[config.mk]
export PLATFORM = asap7
export DESIGN_NAME = imem_loader_flat
export DESIGN_NICKNAME = d
export VERILOG_FILES = /design/src/rtl/imem_loader_if.sv /design/src/rtl/imem_loader.sv /design/src/flat_wrapper.sv
export SDC_FILE = /design/constraint.sdc
export NUM_CORES = 1
export LEC_CHECK = 0
export BUFFER_PORTS_ARGS = -buffer_cell BUFx2_ASAP7_75t_R
export CORE_MARGIN = 1
export CORE_UTILIZATION = 55
export CORNER = WC
export CTS_CLUSTER_SIZE = 16
export DETAILED_ROUTE_END_ITERATION = 10
export PLACE_DENSITY = 0.79
export SLEW_MARGIN = 20
export SYNTH_ARGS = -nofsm -noshare
export SYNTH_HDL_FRONTEND = slang
export SYNTH_SLANG_ARGS = --single-unit
[constraint.sdc]
# times in ps, capacitances in fF
create_clock -name clk -period 610 [get_ports clk]
set_input_delay 30.5 -clock clk [delete_from_list [all_inputs] [get_ports clk]]
set_output_delay 30.5 -clock clk [all_outputs]
set_load 1 [all_outputs]
[src/rtl/imem_loader_if.sv]
// Byte-stream receive handshake and instruction-memory write port used by imem_loader.
// The master side is the loader; the slave side is the byte source plus the imu.
interface imem_loader_if #(
    parameter int ADDR_W = 8,
    parameter int DATA_W = 32
);
    logic              rx_valid;
    logic [7:0]        rx_data;
    logic              rx_ready;
    logic              mem_wen;
    logic [ADDR_W-1:0] mem_addr;
    logic [DATA_W-1:0] mem_data;

    modport master (
        input  rx_valid, rx_data,
        output rx_ready, mem_wen, mem_addr, mem_data
    );

    modport slave (
        output rx_valid, rx_data,
        input  rx_ready, mem_wen, mem_addr, mem_data
    );
endinterface

[src/rtl/imem_loader.sv]
// Instruction-memory loader: parses a count/data/checksum byte frame, writes one
// 32-bit word per 4 bytes into the imu and holds the CPU in clear while loading.
module imem_loader #(
    parameter int ADDR_W    = 8,
    parameter int DATA_W    = 32,
    parameter int BASE_ADDR = 0
) (
    input  logic          clk,
    input  logic          clr_n,
    input  logic          start,
    imem_loader_if.master bus,
    output logic          cpu_clr,
    output logic          busy,
    output logic          done,
    output logic          err,
    output logic [7:0]    words_loaded
);
    localparam int MAX_WORDS = (2 ** ADDR_W) / 4;

    typedef enum logic [2:0] {IDLE, COUNT, DATA, WRITE, CHECK, ERR} state_t;

    state_t            state;
    state_t            state_next;
    logic [7:0]        count_n;
    logic [7:0]        word_cnt;
    logic [7:0]        sum;
    logic [1:0]        byte_cnt;
    logic [DATA_W-1:0] word;
    logic              rx_ready;
    logic              mem_wen;
    logic              xfer;
    logic              count_bad;

    assign xfer      = bus.rx_valid & rx_ready;
    assign count_bad = (bus.rx_data == 8'd0) || (int'(bus.rx_data) > MAX_WORDS);

    // NOTE: sequential state uses non-blocking assignments so every register
    // samples the pre-edge values of the others, independent of block order.
    always_ff @(posedge clk or negedge clr_n) begin
        if (!clr_n) state <= IDLE;
        else        state <= state_next;
    end

    // NOTE: every output of this block gets a default first so no path leaves
    // a signal unassigned, which would otherwise infer a latch.
    always_comb begin
        state_next = state;
        rx_ready   = 1'b0;
        mem_wen    = 1'b0;
        case (state)
            IDLE: begin
                if (start) state_next = COUNT;
            end
            COUNT: begin
                rx_ready = 1'b1;
                if (bus.rx_valid) state_next = count_bad ? ERR : DATA;
            end
            DATA: begin
                rx_ready = 1'b1;
                if (bus.rx_valid && byte_cnt == 2'd3) state_next = WRITE;
            end
            WRITE: begin
                mem_wen    = 1'b1;
                state_next = (word_cnt + 8'd1 == count_n) ? CHECK : DATA;
            end
            CHECK: begin
                rx_ready = 1'b1;
                if (bus.rx_valid) state_next = IDLE;
            end
            ERR: begin
                if (start) state_next = COUNT;
            end
            default: state_next = IDLE;
        endcase
    end

    always_ff @(posedge clk or negedge clr_n) begin
        if (!clr_n) begin
            count_n  <= 8'd0;
            word_cnt <= 8'd0;
            sum      <= 8'd0;
            byte_cnt <= 2'd0;
            word     <= '0;
            done     <= 1'b0;
            err      <= 1'b0;
        end else begin
            case (state)
                IDLE, ERR: begin
                    if (start) begin
                        done     <= 1'b0;
                        err      <= 1'b0;
                        word_cnt <= 8'd0;
                        sum      <= 8'd0;
                        byte_cnt <= 2'd0;
                    end
                end
                COUNT: begin
                    if (xfer) begin
                        count_n <= bus.rx_data;
                        sum     <= bus.rx_data;
                        if (count_bad) err <= 1'b1;
                    end
                end
                DATA: begin
                    if (xfer) begin
                        word     <= {word[DATA_W-9:0], bus.rx_data};
                        sum      <= sum + bus.rx_data;
                        byte_cnt <= byte_cnt + 2'd1;
                    end
                end
                WRITE: begin
                    word_cnt <= word_cnt + 8'd1;
                end
                CHECK: begin
                    if (xfer) begin
                        if (bus.rx_data == sum) done <= 1'b1;
                        else                    err  <= 1'b1;
                    end
                end
                default: ;
            endcase
        end
    end

    // Address wraps modulo 2**ADDR_W; word_cnt still holds the pre-increment index in WRITE.
    assign bus.mem_addr  = ADDR_W'(BASE_ADDR) + ADDR_W'({word_cnt, 2'b00});
    assign bus.mem_data  = word;
    assign bus.mem_wen   = mem_wen;
    assign bus.rx_ready  = rx_ready;
    assign busy          = (state == COUNT) || (state == DATA) || (state == WRITE) || (state == CHECK);
    assign cpu_clr       = (state != IDLE) || err;
    assign words_loaded  = word_cnt;
endmodule

[src/flat_wrapper.sv]
// flat-port wrapper written by rule: the top's interface ports become plain ports
module imem_loader_flat 
#(
    parameter int ADDR_W    = 8,
    parameter int DATA_W    = 32,
    parameter int BASE_ADDR = 0
)
  (clk, clr_n, start, cpu_clr, busy, done, err, words_loaded, bus_rx_valid, bus_rx_data, bus_rx_ready, bus_mem_wen, bus_mem_addr, bus_mem_data);
  imem_loader_if #(.ADDR_W(ADDR_W), .DATA_W(DATA_W)) bus_i ();
  input  logic clk;
  input  logic clr_n;
  input  logic start;
  output logic cpu_clr;
  output logic busy;
  output logic done;
  output logic err;
  output logic [7:0] words_loaded;
  input wire logic [$bits(bus_i.rx_valid)-1:0] bus_rx_valid;
  input wire logic [$bits(bus_i.rx_data)-1:0] bus_rx_data;
  output wire logic [$bits(bus_i.rx_ready)-1:0] bus_rx_ready;
  output wire logic [$bits(bus_i.mem_wen)-1:0] bus_mem_wen;
  output wire logic [$bits(bus_i.mem_addr)-1:0] bus_mem_addr;
  output wire logic [$bits(bus_i.mem_data)-1:0] bus_mem_data;
  assign bus_i.rx_valid = bus_rx_valid;
  assign bus_i.rx_data = bus_rx_data;
  assign bus_rx_ready = bus_i.rx_ready;
  assign bus_mem_wen = bus_i.mem_wen;
  assign bus_mem_addr = bus_i.mem_addr;
  assign bus_mem_data = bus_i.mem_data;
  imem_loader #(.ADDR_W(ADDR_W), .DATA_W(DATA_W), .BASE_ADDR(BASE_ADDR)) u_core (.clk(clk), .clr_n(clr_n), .start(start), .bus(bus_i), .cpu_clr(cpu_clr), .busy(busy), .done(done), .err(err), .words_loaded(words_loaded));
endmodule
Yosys cells after proc, flatten, opt, wreduce, memory -nomap -nowiden
Index checks and enable logic that the tools add are counted.
{ "word_totals": {"reg_bits": 63, "output_inout_bits": 54} }
{ "classes": {"n_addsub": 3, "magnitude_cmp": 1, "n_eq_ne": 18, "mux": 26, "n_bitwise": 1, "n_reduce_logical": 24} }
{ "ops": {"columns": ["op", "count"], "rows": [
  ["two-way mux 8 bit", 3],
  ["case mux 8 bit (3 select lines)", 1],
  ["two-way mux 3 bit", 6],
  ["== test 8 bit", 2],
  ["case mux 8 bit (2 select lines)", 1],
  ["case mux 3 bit (5 select lines)", 1],
  ["!= test 2 x 1 -> 1 bit, second input constant", 7],
  ["AND reduction 4 bit", 3],
  ["two-way mux 1 bit", 9],
  ["nonzero test 3 bit", 3],
  ["adder 8 x 1 -> 8 bit, second input constant", 1],
  ["adder 8 bit", 1],
  ["> comparator 8 x 7 -> 1 bit, second input constant", 1],
  ["logical NOT 8 bit", 1],
  ["== test 3 x 2 -> 1 bit, second input constant", 2],
  ["== test 3 bit, second input constant", 2],
  ["!= test 2 bit, second input constant", 3],
  ["AND reduction 2 bit", 3],
  ["AND reduction 6 bit", 1],
  ["nonzero test 2 bit", 3],
  ["logical OR 1 bit", 5],
  ["two-way mux 2 bit", 2],
  ["case mux 2 bit (2 select lines)", 1],
  ["== test 3 x 1 -> 1 bit, second input constant", 1],
  ["other kinds (10)", 10]
]} }

Logic depth before layout (Yosys ltp)
Gate-level depths: netlist of the first run.
{ "depth": {"word_depth": 6, "ltp_mapped": 10, "mapped_depth_nobuf": 10} }

Worst setup path before layout of the first run
OpenSTA, ideal clock, no wires.
{ "synth_timing": {"kind": "register -> register", "startpoint": "register u_core.word_cnt[1], in the netlist u_core.words_loaded[1]", "endpoint": "register u_core.state[2]", "t_arrival_ps": 483.8, "t_required_ps": 573.2, "slack_ps": 89.4, "path_stages_with_launch": 8, "synth_period_minus_slack_ps": 520.6, "path_cell_list": "DFFASRHQNx1 -> OR4x1 -> OR3x2 -> OR2x6 -> XNOR2x1 -> OR5x1 -> OR3x1 -> AOI21x1"} }
{ "synth_between": {"elab_chain_len": 4} }
{ "synth_rtl": {"columns": ["element", "line", "text"], "rows": [
  ["start, declared", "imem_loader.sv:25", "logic [7:0] word_cnt;"],
  ["start signal, assigned", "imem_loader.sv:112", "word_cnt <= word_cnt + 8'd1;"],
  ["adder 8 x 1 -> 8 bit", "imem_loader.sv:64", "state_next = (word_cnt + 8'd1 == count_n) ? CHECK : DATA;"],
  ["== test 8 bit", "imem_loader.sv:64", null],
  ["two-way mux 3 bit", "imem_loader.sv:64", null],
  ["case mux 3 bit (5 select lines)", "imem_loader.sv:50", "case (state)"],
  ["end signal, assigned", "imem_loader.sv:41", "else state <= state_next;"],
  ["end, declared", "imem_loader.sv:22", "state_t state;"]
]} }
Every way passes these cells.
A chain may end at the register's enable or synchronous reset.

Final worst setup path of the first run
{ "layout_timing": {"startpoint": "register u_core.state[0]", "endpoint": "output bus_mem_wen"} }
{ "layout_between": {"elab_chain_len": 2} }
{ "layout_rtl": {"columns": ["element", "line", "text"], "rows": [
  ["== test 3 x 2 -> 1 bit", "imem_loader.sv:50", null],
  ["two-way mux 1 bit", "imem_loader.sv:50", null],
  ["end, declared", "flat_wrapper.sv:21", "output wire logic [$bits(bus_i.mem_wen)-1:0] bus_mem_wen;"]
]} }
Every way passes these cells.

==> impl_metrics.json, run 1 <==
{
  "io-pin-count": 66,
  "cts_buffer_depth": 2,
  "grtUsageTotal_pct": 9.26,
  "syn_area_per_cell_um2": 0.132,
  "synth_common_cells": "INVx1 (75), DFFASRHQNx1 (63), AO21x1 (38)",
  "placementRows": 37,
  "multi_input_area_um2": 27.1,
  "crit_chain": "BUFx2, OR3x1, INVx1, BUFx2",
  "synth_cells": 428,
  "finClkSkew_ps": 8.71,
  "wl_m4_um": 92,
  "ys_seq_area_share_pct": 42.2,
  "clk_latency_ps": 94,
  "use_m4_pct": 2.79,
  "numCtsBuffers": 9,
  "max_stage_delay_ps": 152,
  "die_w_um": 12.1,
  "end_kind": "output port",
  "start_util_pct": 56.1,
  "slew_viol_final": 0,
  "yosysTopAreaCell": "DFFASRHQNx1",
  "htree_levels": 3,
  "yosys_warnings": 1,
  "final_util_pct": 67.0,
  "max_slew_margin_pct": 45.6,
  "timing.fmax_ghz": 1.80,
  "p_leak_nw": 648,
  "grtUsagem3_pct": 18.4,
  "min_period_ps": 555,
  "register_area_um2": 23.9,
  "synthTopCellsByArea": "DFFASRHQNx1 (42%), OA21x2 (6.1%), AO21x1 (5.9%), INVx1 (5.8%), XNOR2x2 (5.7%)",
  "drt_first_pass_iters": 3,
  "cts_num_sinks": 63,
  "min_period_over_period_pct": 91.0,
  "cp-start-kind": "flip-flop",
  "drv_cap": 0,
  "synthToLayoutAreaGrowth_pct": 19.4,
  "drt_wl_total_mm": 1.09,
  "crit_top_cell": "BUFx2",
  "nets": 578,
  "drive_gt1_share_pct": 39.5,
  "async_flop_share_pct": 100,
  "clk_pin_slew_ps": 50,
  "drc": 0,
  "vias_per_cell": 6.50,
  "ys.flop_type": "DFFASRHQNx1",
  "post-dp-hpwl_um": 794,
  "required_ps": 580,
  "grt_pass1_vias": 3922,
  "place_congestion": 0.552,
  "n_fill_cell": 568,
  "synth_cell_types": 35,
  "synth_area_um2": 56.6,
  "timing.hold.ws_ps": 8.08,
  "post-synth-top-count-cell": "INVx1",
  "die_area_um2": 147,
  "cts_tree": "built",
  "wl_per_cell_um": 1.69,
  "run_status": "complete, no violations",
  "tightest_slew_ps": 174,
  "p_per_area_nw_per_um2": 8250,
  "cts_root_buf": "BUFx2",
  "peakVddDrop_mv": 3.37,
  "vias": 4179,
  "min_path_type": "primary input to asynchronous set/reset pin",
  "die_h_um": 12.1,
  "top_usage_layer": "M2",
  "detail-route-antenna-nets": 0,
  "grtUsagem2_pct": 21.3,
  "final_cells": 643,
  "cp_slowest_cell": "DFFASRHQNx1",
  "ys_ff_latch": 63,
  "setup_violations": 0,
  "crit_type": "flip-flop to output port",
  "grt_max_degree": 41,
  "tns_ps": 0,
  "wl_m3_um": 545,
  "arrival_ps": 525,
  "wl_m2_um": 408,
  "antennaDiodeCount": 0,
  "grt-ovfl-total": 0,
  "worstPathMaxFanout": 12,
  "dp_cells": 608,
  "grt_pass1_wl_mm": 1.81,
  "hold_violations": 0,
  "initialDrtViolationCount": 110,
  "grt_setup_unrepaired": "false",
  "core_um2": 101,
  "port_buffers": 63,
  "synth_top_area_share_pct": 42.2
}
## area by class of cell
type	count	area share (%)
tie cells	65	4.21
clock buffers	13	1.90
clock inverters	2	0.237
multi-input cells	258	40.1
well taps	74	3.19
inverters	75	4.86
repair buffers	93	10.2
flip-flops and latches	63	35.3
## path summary, 6_finish.rpt
check                      slack, ps                                 from  cells past startpoint                             endpoint
min reg2reg                      105  u_core.bus.mem_data[28]$_DFFE_PN0P_                      2  u_core.bus.mem_data[28]$_DFFE_PN0P_
max reg2reg                       74   u_core.words_loaded[2]$_DFFE_PN0P_                      7          u_core.state[2]$_DFFE_PN0P_
min                                8                                clr_n                      4  u_core.bus.mem_data[28]$_DFFE_PN0P_
max                               55          u_core.state[0]$_DFFE_PN0P_                      4                          bus_mem_wen
min in group clk                  13                       bus_rx_data[2]                      3   u_core.bus.mem_data[2]$_DFFE_PN0P_
max in group asynchronous        534                                clr_n                      4  u_core.bus.mem_data[24]$_DFFE_PN0P_
## through the flow
stage                     cell area (µm²)  power [W]  worst slack, ps
after detailed placement             64.6   0.000497             79.5
after global placement               64.6   0.000492             87.3
after floorplan                      59.4   0.000434             89.4
after global routing                 67.6   0.000580             29.1
final                                67.6   0.000557             54.9
after CTS                            67.1   0.000558             54.9
## registers in the layout (all words and copies together), names as in the netlist
| name | cells |
|---|---|
| u_core.byte_cnt | 2 |
| u_core.count_n | 8 |
| u_core.sum | 8 |
| u_core.bus.mem_data | 32 |
| u_core.words_loaded | 8 |
| u_core.err | 1 |
| u_core.state | 3 |
| u_core.done | 1 |
## routing by layer
metal,part of all wire [%],vias up
M1,-,1594
M2,37,2296
M3,50,240
M4,8.4,49
M5,3.9,0
M6,0,0
M7,0,-
## cells in the final DEF (no fill, tap or decap), types with 15 or more instances in the layout
cell type	instances
BUFx2	101
INVx1	75
DFFASRHQNx1	63
TIEHIx1	63
AO21x1	38
OA21x2	34
OR2x2	28
XNOR2x2	20
AND3x1	18
AND2x2	17
NOR2x1	15
## cell families after synthesis
group,after synthesis,share of synthesized area [%]
flip-flops,63,42.2
buffers and inverters,105,9.79
AO/OA/AOI/OAI,103,19.0
XOR/XNOR,27,7.68
other,2,0.155
AND/OR/NAND/NOR,123,19.9
adder cells (fa/ha/maj),5,1.29
## critical path: cells and delay by family, from the launching register on
family        cells  cell delay, ps
flops             1             152
simple gates      1              76
buf+inv           3             198
## what timing repair did
item / CTS / global route
setup buffers: 0 / 0
endpoints found under the hold margin: 61 / 10
hold buffers: 13 / 7
## where the power goes
| part | total [W] | internal (W) | switching, W | leakage [nW] |
|---|---|---|---|---|
| clock | 0.0000610 | 0.0000279 | 0.0000330 | 22.7 |
| sequential | 0.000182 | 0.000154 | 0.0000287 | 148 |
| combinational | 0.000314 | 0.000169 | 0.000144 | 478 |
| total | 0.000557 | 0.000351 | 0.000206 | 648 |
No activity file was read; power rests on OpenSTA's default activity.
==> run 2: changes to the inputs <==
--- a/config.mk
+++ b/config.mk
@@ -11,7 +11,7 @@
 export CORNER = WC
 export CTS_CLUSTER_SIZE = 16
 export DETAILED_ROUTE_END_ITERATION = 10
-export PLACE_DENSITY = 0.79
+export PLACE_DENSITY = 0.8
 export SLEW_MARGIN = 20
 export SYNTH_ARGS = -nofsm -noshare
 export SYNTH_HDL_FRONTEND = slang
==> constraint.sdc (replaced) <==
# times in ps, capacitances in fF
create_clock -name clk -period 600 [get_ports clk]
set_input_delay 30 -clock clk [delete_from_list [all_inputs] [get_ports clk]]
set_output_delay 30 -clock clk [all_outputs]
set_load 1 [all_outputs]
==> impl_metrics.json, run 2 (synthesis gave the netlist of run 1 again) <==
{
  "cp-start-kind": "flip-flop",
  "worstReg2RegEnd": "u_core.state[2]$_DFFE_PN0P_",
  "grt_setup_unrepaired": "false",
  "vias_per_cell": 6.58,
  "hold_violations": 0,
  "min_path_type": "primary input to asynchronous set/reset pin",
  "final_cell_mix": "BUFx2 (104), INVx1 (75), DFFASRHQNx1 (63), TIEHIx1 (63), AO21x1 (38)",
  "numCtsBuffers": 9,
  "nets": 582,
  "required_ps": 570,
  "max_slew_margin_pct": 45.6,
  "min_period_ps": 542,
  "antennaDiodeCount": 0,
  "placementRows": 37,
  "fin_area_um2": 67.9,
  "cts_buffer_depth": 2,
  "drt_first_pass_iters": 4,
  "synthToLayoutAreaGrowth_pct": 20.0,
  "setup_violations": 0,
  "drive_gt1_share_pct": 40.1,
  "wl_per_cell_um": 1.75,
  "worstPathMaxFanout": 12,
  "crit_type": "flip-flop to output port",
  "grt-ovfl-total": 0,
  "drt_wl_total_mm": 1.13,
  "grtUsageTotal_pct": 9.52,
  "grt_pass1_vias": 3946,
  "port_buffers": 63,
  "finClkSkew_ps": 10.7,
  "place_congestion": 0.534,
  "die_h_um": 12.1,
  "initialDrtViolationCount": 178,
  "htree_levels": 3,
  "ff2ff_path_depth": 7,
  "p_per_area_nw_per_um2": 8370,
  "cts_tree": "built",
  "largest_reg_flops": 32,
  "crit_top_cell": "BUFx2",
  "cp_top_family": "buffers and inverters",
  "core_um2": 101,
  "n_fill_cell": 562,
  "run_status": "complete, no violations",
  "die_area_um2": 147,
  "grt_max_degree": 49,
  "end_kind": "output port",
  "cts_root_buf": "BUFx2",
  "detail-route-antenna-nets": 0,
  "clk_pin_slew_ps": 49,
  "io-pin-count": 66,
  "cts_num_sinks": 63,
  "cp_slowest_cell": "DFFASRHQNx1",
  "vias": 4266,
  "drc": 0,
  "crit_buf_inv": 3,
  "p_leak_nw": 652,
  "max_stage_delay_ps": 138,
  "peakVddDrop_mv": 2.95,
  "min_period_over_period_pct": 90.3,
  "die_w_um": 12.1,
  "tns_ps": 0,
  "worstReg2RegStart": "u_core.words_loaded[2]$_DFFE_PN0P_",
  "clk_latency_ps": 99,
  "grt_pass1_wl_mm": 1.84,
  "placed_area_um2": 64.4,
  "r2r_setup_slack_ps": 59,
  "timing.fmax_ghz": 1.84,
  "final_common_cell": "BUFx2",
  "drv_cap": 0,
  "arrival_ps": 512,
  "slew_viol_final": 0,
  "tightest_slew_ps": 174,
  "start_util_pct": 56.1,
  "post-dp-hpwl_um": 796,
  "crit_chain": "BUFx2, OR3x1, INVx1, BUFx2"
}
## run 2: metal layers
layer / track usage [%] / vias to the layer above / routed length, µm
M1: - / 1604 / -
M2: 21.9 / 2287 / 399
M3: 18.8 / 325 / 558
M4: 2.26 / 50 / 131
M5: 3.84 / 0 / 43
M6: 0 / 0 / 0
M7: 0 / - / 0
## run 2: worst max-delay path by stage
stage | from | to | slack [ps] | cells after the start
6_report | u_core.state[0]$_DFFE_PN0P_ | bus_mem_wen | 58 | 4
5_1_grt | u_core.state[0]$_DFFE_PN0P_ | bus_mem_wen | 33 | 4
4_1_cts | u_core.state[2]$_DFFE_PN0P_ | bus_mem_wen | 27 | 4
2_1_floorplan | u_core.words_loaded[1]$_DFFE_PN0P_ | u_core.state[2]$_DFFE_PN0P_ | 79 | 7
3_5_place_dp | u_core.words_loaded[2]$_DFFE_PN0P_ | u_core.state[2]$_DFFE_PN0P_ | 67 | 7
3_3_place_gp | u_core.words_loaded[2]$_DFFE_PN0P_ | u_core.state[2]$_DFFE_PN0P_ | 75 | 7
## run 2: what timing repair did
action	in CTS	in global routing
setup endpoints to repair	0	1
hold buffers	19	4
hold endpoints to repair	69	4
setup buffers	0	3
## run 2: cell type report
class / instances / area, µm² / area share, %
sequential: 63 / 23.9 / 35.2
inverter: 75 / 3.28 / 4.83
timing repair buffer: 97 / 7.20 / 10.6
clock inverter: 4 / 0.335 / 0.494
tie: 65 / 2.84 / 4.19
tap: 74 / 2.16 / 3.18
clock buffer: 12 / 1.11 / 1.63
multi-input combinational: 258 / 27.1 / 39.9
## run 2: power by group
| part | switching, W | leakage, nW | total [W] | internal [W] |
|---|---|---|---|---|
| registers | 0.0000270 | 148 | 0.000183 | 0.000156 |
| clock network | 0.0000366 | 22.3 | 0.0000622 | 0.0000255 |
| logic | 0.000150 | 482 | 0.000323 | 0.000173 |
| total | 0.000213 | 652 | 0.000568 | 0.000354 |
## run 2: worst register-to-register path: cells and delay by family, from the launching register on
kind	cells	stage delay, ps
xor+xnor	1	30
simple gates	5	338
compound gates	1	20
flops	1	125
## run 2: per-stage QoR
| stage | worst slack (ps) | hold slack, ps | instances | util [%] | total power, W |
|---|---|---|---|---|---|
| after CTS | 26.6 | 0.597 | 641 | 66.8 | 0.000566 |
| final | 58.0 | 7.73 | 648 | 67.3 | 0.000568 |
| after global routing | 33.1 | 1.90 | 648 | 67.3 | 0.000590 |
| after detailed placement | 67.0 | 81.8 | 606 | 63.9 | 0.000504 |
| after floorplan | 79.4 | 1.75 | 491 | - | 0.000441 |
| after global placement | 75.1 | 82.1 | 606 | 63.9 | 0.000498 |
